$ cat config.mk
export PLATFORM = asap7
export DESIGN_NAME = irq_ctrl
export DESIGN_NICKNAME = d
export VERILOG_FILES = /design/src/rtl/irq_ctrl.sv
export SDC_FILE = /design/constraint.sdc
export NUM_CORES = 1
export LEC_CHECK = 0
export BUFFER_PORTS_ARGS = -buffer_cell BUFx2_ASAP7_75t_R
export CELL_PAD_IN_SITES_DETAIL_PLACEMENT = 0
export CELL_PAD_IN_SITES_GLOBAL_PLACEMENT = 1
export CORE_MARGIN = 2.5
export CORE_UTILIZATION = 44
export CORNER = TC
export CTS_BUF_LIST = BUFx8_ASAP7_75t_R
export DETAILED_ROUTE_END_ITERATION = 10
export PLACE_DENSITY_LB_ADDON = 0.1
export SYNTH_ARGS = -nofsm -noshare
export SYNTH_HDL_FRONTEND = slang
export SYNTH_SLANG_ARGS = --single-unit
$ cat constraint.sdc
# times in ps, capacitances in fF
create_clock -name clk -period 330 [get_ports clk]
set_input_delay 49.5 -clock clk [delete_from_list [all_inputs] [get_ports clk]]
set_output_delay 49.5 -clock clk [all_outputs]
set_load 5 [all_outputs]
$ cat src/rtl/irq_ctrl.sv
// Peripheral interrupt controller: per-source synchroniser, edge/level pending
// register with enable mask, registered irq vector and a single-cycle-ready bus slave.
module irq_ctrl #(
  parameter int unsigned IRQ_CH = 8
) (
  input  logic              clk,
  input  logic              reset,
  input  logic [IRQ_CH-1:0] src,
  input  logic              cs_,
  input  logic              as_,
  input  logic              rw,
  input  logic [2:0]        addr,
  input  logic [31:0]       wr_data,
  output logic [31:0]       rd_data,
  output logic              rdy_,
  output logic [IRQ_CH-1:0] irq
);

  localparam int unsigned IDX_W = (IRQ_CH > 1) ? $clog2(IRQ_CH) : 1;

  typedef enum logic [2:0] {
    REG_PENDING = 3'd0,
    REG_ENABLE  = 3'd1,
    REG_MODE    = 3'd2,
    REG_RAW     = 3'd3,
    REG_HIGHEST = 3'd4,
    REG_SET     = 3'd5
  } reg_addr_e;

  logic [IRQ_CH-1:0] s1_q, s2_q, s3_q;
  logic [IRQ_CH-1:0] s1_d, s2_d, s3_d;
  logic [IRQ_CH-1:0] pend_q, pend_d;
  logic [IRQ_CH-1:0] en_q, en_d;
  logic [IRQ_CH-1:0] mode_q, mode_d;
  logic [IRQ_CH-1:0] irq_q, irq_d;
  logic [31:0]       rd_data_q, rd_data_d;
  logic              rdy_n_q, rdy_n_d;

  logic              access, wr_en, rd_en;
  logic [IRQ_CH-1:0] wr_bits, rise, active, w1c, sw_set;
  logic              found;
  logic [IDX_W-1:0]  idx;
  logic [31:0]       rd_val;

  always_comb begin
    access  = ~cs_ & ~as_;
    wr_en   = access & ~rw;
    rd_en   = access & rw;
    wr_bits = wr_data[IRQ_CH-1:0];

    s1_d = src;
    s2_d = s1_q;
    s3_d = s2_q;
    rise = s2_q & ~s3_q;

    active = pend_q & en_q;
    found  = 1'b0;
    idx    = '0;
    for (int unsigned i = 0; i < IRQ_CH; i++) begin
      if (active[i] && !found) begin
        found = 1'b1;
        idx   = i[IDX_W-1:0];
      end
    end

    en_d   = en_q;
    mode_d = mode_q;
    w1c    = '0;
    sw_set = '0;
    if (wr_en) begin
      case (reg_addr_e'(addr))
        REG_PENDING: w1c    = wr_bits;
        REG_ENABLE:  en_d   = wr_bits;
        REG_MODE:    mode_d = wr_bits;
        REG_SET:     sw_set = wr_bits;
        default:     ;
      endcase
    end

    // Set wins over clear so a rise coinciding with W1C is never lost.
    pend_d = (mode_q & (rise | sw_set | (pend_q & ~w1c))) | (~mode_q & s2_q);
    irq_d  = active;

    rd_val = '0;
    case (reg_addr_e'(addr))
      REG_PENDING: rd_val[IRQ_CH-1:0] = pend_q;
      REG_ENABLE:  rd_val[IRQ_CH-1:0] = en_q;
      REG_MODE:    rd_val[IRQ_CH-1:0] = mode_q;
      REG_RAW:     rd_val[IRQ_CH-1:0] = s2_q;
      REG_HIGHEST: begin
        rd_val[31]        = found;
        rd_val[IDX_W-1:0] = idx;
      end
      default:     ;
    endcase

    rd_data_d = rd_en ? rd_val : '0;
    rdy_n_d   = ~access;
  end

  always_ff @(posedge clk or posedge reset) begin
    if (reset) begin
      s1_q      <= '0;
      s2_q      <= '0;
      s3_q      <= '0;
      pend_q    <= '0;
      en_q      <= '0;
      mode_q    <= '1;
      irq_q     <= '0;
      rd_data_q <= '0;
      rdy_n_q   <= 1'b1;
    end else begin
      s1_q      <= s1_d;
      s2_q      <= s2_d;
      s3_q      <= s3_d;
      pend_q    <= pend_d;
      en_q      <= en_d;
      mode_q    <= mode_d;
      irq_q     <= irq_d;
      rd_data_q <= rd_data_d;
      rdy_n_q   <= rdy_n_d;
    end
  end

  generate
    if (IRQ_CH < 32) begin : g_unused_hi
      logic unused_wr_hi;
      assign unused_wr_hi = ^wr_data[31:IRQ_CH];
    end
  endgenerate

  assign rd_data = rd_data_q;
  assign rdy_    = rdy_n_q;
  assign irq     = irq_q;

endmodule

# Yosys cells after proc, flatten, opt, wreduce, memory -nomap -nowiden
# Index checks and enable logic that the tools add are counted.
dict set report word_totals {
  ff_bits 89
  in_bits 48
}
dict set report op_classes {
  n_reduce_logical 17
  eq_ne 5
  muxes 23
  bitwise 18
}
# operator count
set ops {}
lappend ops {{$and A8 B8 Y8} 5}
lappend ops {{$mux W32} 1}
lappend ops {{$mux W8} 4}
lappend ops {{$not A8 Y8} 3}
lappend ops {{$or A8 B8 Y8} 3}
lappend ops {{$pmux W5 S4} 1}
lappend ops {{$mux W3} 6}
lappend ops {{$pmux W3 S5} 1}
lappend ops {{$mux W1} 10}
lappend ops {{$logic_and A1 B1 Y1} 7}
lappend ops {{$logic_not A1 Y1} 7}
lappend ops {{$eq A3 B2 Y1 const B} 2}
lappend ops {{$eq A3 B3 Y1 const B} 2}
lappend ops {{$not A1 Y1} 4}
lappend ops {{$reduce_and A2 Y1} 2}
lappend ops {{$and A1 B1 Y1} 3}
lappend ops {{$eq A3 B1 Y1 const B} 1}
lappend ops {{$logic_not A3 Y1} 1}

# Longest topological paths before layout
# Gate-level depths: netlist of the first run.
dict set report logic_depth {
  ltp_word 25
  ltp_mapped 7
}

# Worst setup path after synthesis of the first run
# Ideal clock, no wire load.
dict set report synth_path {
  path_type {input -> register}
  startpoint {input port rw}
  endpoint {register en_q[1]}
  setup_slack_ps 93.7
  stages 7
  arrival_time_ps 217.5
  setup_ps 18.8
  path_cell_list {OR3x1 > BUFx6f > OR4x1 > BUFx6f > BUFx12f > NAND2x1 > OA21x2}
}
dict set report synth_between {
  elab_chain_len 3
}
# item line
set synth_rtl {}
lappend synth_rtl {{from (decl)} 11} ;# input logic rw,
lappend synth_rtl {{$not A1 Y1} 47} ;# wr_en = access & ~rw;
lappend synth_rtl {{$and A1 B1 Y1} 47}
lappend synth_rtl {{$reduce_and A2 Y1 (no line)} --}
lappend synth_rtl {{to (signal assigned)} 117} ;# en_q <= en_d;
lappend synth_rtl {{to (decl)} 33} ;# logic [IRQ_CH-1:0] en_q, en_d;
# Every way passes these cells.
# A chain may end at the register's enable or synchronous reset.

# Worst setup path in the final report of the first run
dict set report layout_path {
  startpoint {input port rw}
  endpoint {register en_q[5]}
}
# The elaborated chain is that of the path after synthesis.

==> results of run 1 <==
metrics by stage:
stage / power, µW / utilization / std cells
6_report: 622 / 0.555 / 502
3_5_place_dp: 425 / 0.527 / 479
3_3_place_gp: 423 / 0.527 / 479
2_1_floorplan: 398 / - / 390
4_1_cts: 624 / 0.555 / 502
5_1_grt: 645 / 0.555 / 502
path summary, 6_finish.rpt:
| check | to | slack [ps] | depth (start not counted) |
|---|---|---|---|
| hold reg to reg | s2_q[7] | 45 | 1 |
| hold / removal | s1_q[5] | 14 | 2 |
| setup reg to reg | rd_data[0] | 108 | 4 |
| setup / recovery | en_q[5] | 104 | 6 |
| min in group asynchronous | s1_q[2] | 32 | 2 |
| max in group asynchronous | rd_data[1] | 200 | 3 |
report_power, final:
group          total, µW  internal [µW]  switching (µW)
clock network        201            116            84.9
registers            269            241            28.6
logic                152           66.9            85.4
what timing repair did:
| action | 4_1_cts | 5_1_grt |
|---|---|---|
| gates resized for setup | 0 | 0 |
| hold buffers | 8 | 0 |
| endpoints found under the hold margin | 8 | 0 |
cell type report:
cell class                      count  area (µm²)  share of cell area
Clock inverter                      4       0.233             0.00428
Tie cell                           89        3.89              0.0714
Clock buffer                       11        1.92              0.0353
Multi-Input combinational cell    135        14.1               0.258
Inverter                           68        2.99              0.0548
Timing Repair Buffer               57        4.27              0.0784
Sequential cell                    66        25.0               0.459
Tap cell                           72        2.10              0.0385
layer usage:
metal / up-vias / routed length (µm)
M1: 1111 / -
M2: 1545 / 384
M3: 144 / 362
M4: 26 / 100
M5: 0 / 44
M6: 0 / 0
M7: - / 0
synth_stat cells:
cell type / count / area share
AO21x1: 11 / 0.021
BUFx12f: 2 / 0.012
AND5x1: 1 / 0.0026
BUFx2: 25 / 0.040
OR4x1: 5 / 0.011
AO32x1: 1 / 0.0026
BUFx8: 2 / 0.0077
AO22x1: 8 / 0.023
OA21x2: 29 / 0.065
OR3x1: 12 / 0.023
INVx1: 68 / 0.066
OR2x2: 4 / 0.0077
OA221x2: 1 / 0.0052
TIELOx1: 1 / 0.00097
OAI21x1: 1 / 0.0026
NOR2x1: 14 / 0.027
DFFASRHQNx1: 66 / 0.55
AND2x2: 2 / 0.0039
TIEHIx1: 1 / 0.00097
NAND2x1: 24 / 0.046
AND4x1: 3 / 0.0068
AND3x1: 1 / 0.0019
BUFx6f: 3 / 0.0097
OA22x2: 7 / 0.023
OA211x2: 4 / 0.010
OA222x2: 7 / 0.027
cell families after synthesis:
logic type / Yosys count / synth area share
buffers and inverters: 100 / 0.135
AO/OA/AOI/OAI: 69 / 0.180
flip-flops: 66 / 0.552
AND/OR/NAND/NOR: 66 / 0.131
other: 2 / 0.00193
registers in the layout (all words and copies together), names as in the netlist:
name     flops
rdy_         1
en_q         8
rd_data      9
mode_q       8
s3_q         8
s2_q         8
pend_q       8
s1_q         8
irq          8
worst register-to-register path, stage delays in order, from the launching register on:
cell,delay [ps]
DFFASRHQNx1,81
OA222x2,42
AND4x1,17
OR4x1,39
OA221x2,34
layout by cell type, fill, tap and decap left out, types with 5 or more instances in the layout:
cell type and count:
TIELOx1 23, OA222x2 7, AO21x1 11, AO22x1 8, DFFASRHQNx1 66, BUFx2 49
OA22x2 7, OR4x1 5, NAND2x1 24, OR3x1 12, TIEHIx1 66, OA21x2 29
INVx1 69, NOR2x1 14, BUFx8 11, BUFx3 8
==> flow_summary.json, run 1 <==
{
  "numCtsBuffers": 9,
  "skew_ps": 3.52,
  "tns_ps": 0,
  "finalWirelength_um": 892,
  "use_m4": 0.0265,
  "dieArea_um2": 229,
  "final_nets": 474,
  "crit_buf_inv": 2,
  "finalCriticalPeriod_ps": 226,
  "yosysWarnings": 1,
  "cp_slowest_stage_delay_ps": 54,
  "die_x_um": 15.1,
  "postSynthAreaPerCell_um2": 0.149,
  "grt_busiest_layer": "M2",
  "setup_ws_ps": 104,
  "whs_ps": 14.2,
  "grt_max_degree": 36,
  "worstHoldStart": "src[5]",
  "rsz0062_at_grt": "false",
  "cts_max_level": 3,
  "rows": 36,
  "clkLatencyLatePin_ps": 53,
  "antenna_cells": 0,
  "status": "completed",
  "pre_cts_ws_ps": 53.6,
  "firstDrtPassIters": 4,
  "coreArea_um2": 98.2,
  "ys_seq_area_frac": 0.552,
  "grt_pass1_wl_um": 1400,
  "path_max_fanout": 14,
  "drive_gt1_frac": 0.291,
  "die_y_um": 15.1,
  "crit_slowest_cell": "OR4x1",
  "max_cap_viol_count": 0,
  "ir_worst_vdd_mv": 3.89,
  "rr_startpoint": "en_q[4]",
  "critPathKind": "input pin to flip-flop",
  "worst_pin_slew_ps": 168,
  "critPathTopFamily": "simple AND/OR/NAND/NOR gates",
  "powerDensity_mw_per_mm2": 11400,
  "period_share": 0.686,
  "setup_viol": 0,
  "fill_cells": 560,
  "hold_viol": 0,
  "clockRootBuffer": "BUFx8",
  "place_area_um2": 51.8,
  "port_buffers": 41,
  "dp_hpwl_um": 692,
  "drc": 0,
  "cts_tree": "done",
  "crit_start": "rw",
  "crit_required_ps": 364,
  "slew_headroom": 0.474,
  "crit_path_end_kind": "flip-flop",
  "netlist_instances": 303,
  "syn_area_um2": 45.3,
  "viasPerCell": 5.63,
  "arrival_ps": 261,
  "grt_use_m2": 0.116,
  "synth_seq_cells": 66,
  "grt_pass1_vias": 2586,
  "leakagePower_uw": 0.0337,
  "clock-sinks": 66,
  "ioPinCount": 89,
  "drt_iter0_drc": 82,
  "crit_chain": "BUFx2 -> OR3x1 -> OR4x1 -> BUFx3 -> NAND2x1 -> OA21x2",
  "hold_path_class": "input pin to flip-flop",
  "initial_core_util": 0.461,
  "m3_usage": 0.0771,
  "clk_path_buf_depth": 2,
  "critPathLaunchType": "input pin",
  "grt_usage": 0.0483,
  "ys_types": 26,
  "post_drt_wl_per_cell_um": 1.78,
  "grt_overflow": 0,
  "area_growth_pct": 20.3,
  "place_congestion": 0.570,
  "clk_pin_slew_worst_paths_ps": 15,
  "antenna_left": 0,
  "cts_setup_buffers": 0,
  "finalInstanceArea_um2": 54.5,
  "slew_viol_final": 0,
  "fmax_mhz": 4420,
  "num_vias": 2826
}
(Power assumes the default switching activity.)
==> run 2, diff against run 1 <==
--- a/config.mk
+++ b/config.mk
@@ -5,11 +5,12 @@
 export SDC_FILE = /design/constraint.sdc
 export NUM_CORES = 1
 export LEC_CHECK = 0
+export ABC_AREA = 1
 export BUFFER_PORTS_ARGS = -buffer_cell BUFx2_ASAP7_75t_R
 export CELL_PAD_IN_SITES_DETAIL_PLACEMENT = 0
 export CELL_PAD_IN_SITES_GLOBAL_PLACEMENT = 1
 export CORE_MARGIN = 2.5
-export CORE_UTILIZATION = 44
+export CORE_UTILIZATION = 40
 export CORNER = TC
 export CTS_BUF_LIST = BUFx8_ASAP7_75t_R
 export DETAILED_ROUTE_END_ITERATION = 10
==> constraint.sdc (replaced) <==
# times in ps, capacitances in fF
create_clock -name clk -period 200 [get_ports clk]
set_input_delay 30 -clock clk [delete_from_list [all_inputs] [get_ports clk]]
set_output_delay 30 -clock clk [all_outputs]
set_load 5 [all_outputs]
==> flow_summary.json, run 2 <==
{
  "dieArea_um2": 249,
  "cts_max_level": 3,
  "dp_cells": 532,
  "place_congestion": 0.518,
  "reg2reg_slack_ps": 1,
  "rsz0062_at_grt": "true",
  "path_max_fanout": 3,
  "antenna_cells": 0,
  "finalWirelength_um": 898,
  "cp-endpoint": "rd_data[0]",
  "leakagePower_uw": 0.0387,
  "clk_path_buf_depth": 2,
  "rr_startpoint": "en_q[3]",
  "ys_types": 23,
  "async_flop_share": 1.00,
  "route.m4.wl_um": 106,
  "area_growth_pct": 29.1,
  "synth_most_common_cell": "INVx1",
  "mostFrequentLayoutCells": "INVx1 (74), DFFASRHQNx1 (66), TIEHIx1 (66)",
  "wl_m3_um": 387,
  "drc": 0,
  "yosysWarnings": 1,
  "port_buffers": 41,
  "seqPwrFrac": 0.397,
  "r2r_cells": 7,
  "grt_overflow": 0,
  "hold_viol": 0,
  "critPathKind": "flip-flop to flip-flop",
  "multi_input_area_um2": 16.1,
  "drt_iter0_drc": 89,
  "netlist_instances": 320,
  "postSynthAreaPerCell_um2": 0.146,
  "worst_pin_slew_ps": 83.6,
  "p_int_uw": 656,
  "dp_hpwl_um": 716,
  "critPathLaunchType": "flip-flop",
  "switching_share": 0.326,
  "die_x_um": 15.8,
  "fmax_mhz": 5030,
  "clockRootBuffer": "BUFx8",
  "yosysTopAreaCell": "DFFASRHQNx1",
  "max_cap_viol_count": 0,
  "ioPinCount": 89,
  "synth_area_leaders": "DFFASRHQNx1 (54%), INVx1 (6.9%), NOR2x1 (6.6%)",
  "setup_viol": 0,
  "skew_ps": 2.94,
  "rows": 39,
  "slew_headroom": 0.739,
  "worst_r2r_endpoint": "rd_data[0]",
  "coreArea_um2": 113,
  "die_y_um": 15.8,
  "m2_length_um": 360,
  "powerDensity_mw_per_mm2": 16200,
  "crit_path_end_kind": "flip-flop",
  "post_drt_wl_per_cell_um": 1.59,
  "initial_core_util": 0.412,
  "antenna_left": 0,
  "ff_latch_area_um2": 25.0,
  "grt_max_degree": 35,
  "cts_tree": "done",
  "ir_worst_vdd_mv": 6.70,
  "clock-sinks": 66,
  "whs_ps": 3.93,
  "crit_start": "en_q[3]",
  "firstDrtPassIters": 3,
  "fill_cells": 609,
  "largest_register_ffs": 9,
  "numCtsBuffers": 9,
  "synth_seq_cells": 66,
  "netlist_top_cells_count": "INVx1 (74), DFFASRHQNx1 (66), NOR2x1 (35)",
  "drive_gt1_frac": 0.301,
  "yosys.area.top_type_share": 0.537,
  "total_power_uw": 973,
  "clk_pin_slew_worst_paths_ps": 15,
  "syn_area_um2": 46.6,
  "clkLatencyLatePin_ps": 53,
  "ys_seq_area_frac": 0.537,
  "p_comb_frac": 0.266,
  "tns_ps": 0,
  "final_nets": 532,
  "grt_pass1_wl_um": 1440,
  "arrival_ps": 233,
  "period_share": 0.995,
  "grt_pass1_vias": 2848,
  "num_vias": 2950,
  "crit_required_ps": 234,
  "stdcell_count": 566,
  "viasPerCell": 5.21,
  "netSwitchingPower_uw": 317,
  "status": "completed",
  "final_common_cell": "INVx1",
  "hold_path_class": "input pin to flip-flop",
  "ys.flop_type": "DFFASRHQNx1",
  "grt_usage": 0.0461,
  "finalCriticalPeriod_ps": 199,
  "slew_viol_final": 0,
  "clkPwrFrac": 0.336
}
[run 2: final cells by class]
cell class                 count  area share
sequential                    66       0.416
clock inverter                 4     0.00364
clock buffer                  11      0.0320
timing repair buffer          92       0.122
tie                           89      0.0647
tap                           78      0.0378
inverter                      76      0.0560
multi-input combinational    150       0.268
[run 2: logic make-up after synthesis]
logic type,synth area share
compound gates,0.177
buf+inv,0.116
flops,0.537
other cells,0.00188
simple gates,0.169
[run 2: per-layer routing]
layer / part of all wire / global-route usage
M3: 0.43 / 0.0826
M2: 0.40 / 0.102
M7: 0 / 0
M5: 0.048 / 0.0182
M4: 0.12 / 0.0251
M6: 0 / 0
[run 2: worst max-delay path: stages, from the launching register on]
cell and delay [ps]:
DFFASRHQNx1 62, NOR2x1 25, NOR2x1 23, BUFx3 23
NAND3x1 10, NAND2x1 13, OAI21x1 12, NAND2x1 12
[run 2: metrics by stage]
stage | setup WS [ps] | util | instance area, µm²
floorplan | -0.855 | - | 50.4
finish | 0.996 | 0.532 | 60.2
global route | -6.43 | 0.532 | 60.2
CTS | 1.71 | 0.531 | 60.1
detailed placement | -8.30 | 0.500 | 56.6
global placement | -6.84 | 0.500 | 56.6
[run 2: worst min path at each step]
stage	cells past startpoint	start	endpoint	slack, ps
2_1_floorplan	0	src[0]	s1_q[0]	20
5_1_grt	2	wr_data[0]	en_q[0]	2
6_report	2	wr_data[0]	en_q[0]	4
3_3_place_gp	2	reset	irq[0]	32
4_1_cts	2	wr_data[0]	en_q[0]	2
3_5_place_dp	2	reset	irq[0]	32
[run 2: what timing repair did]
item                                    CTS  global route
hold endpoints to repair                  9             0
setup buffers                             0             1
hold buffers                             18             0
pin swaps                                 2             4
resized for setup                         0             1
endpoints found under the setup margin    1             4
[run 2: power by group through the flow]
stage,Sequential [µW],Combinational [µW],Clock [µW]
final,386,259,327
after global routing,389,275,350
after CTS,387,258,333
after detailed placement,393,251,0
after global placement,393,251,0
after floorplan,395,184,0
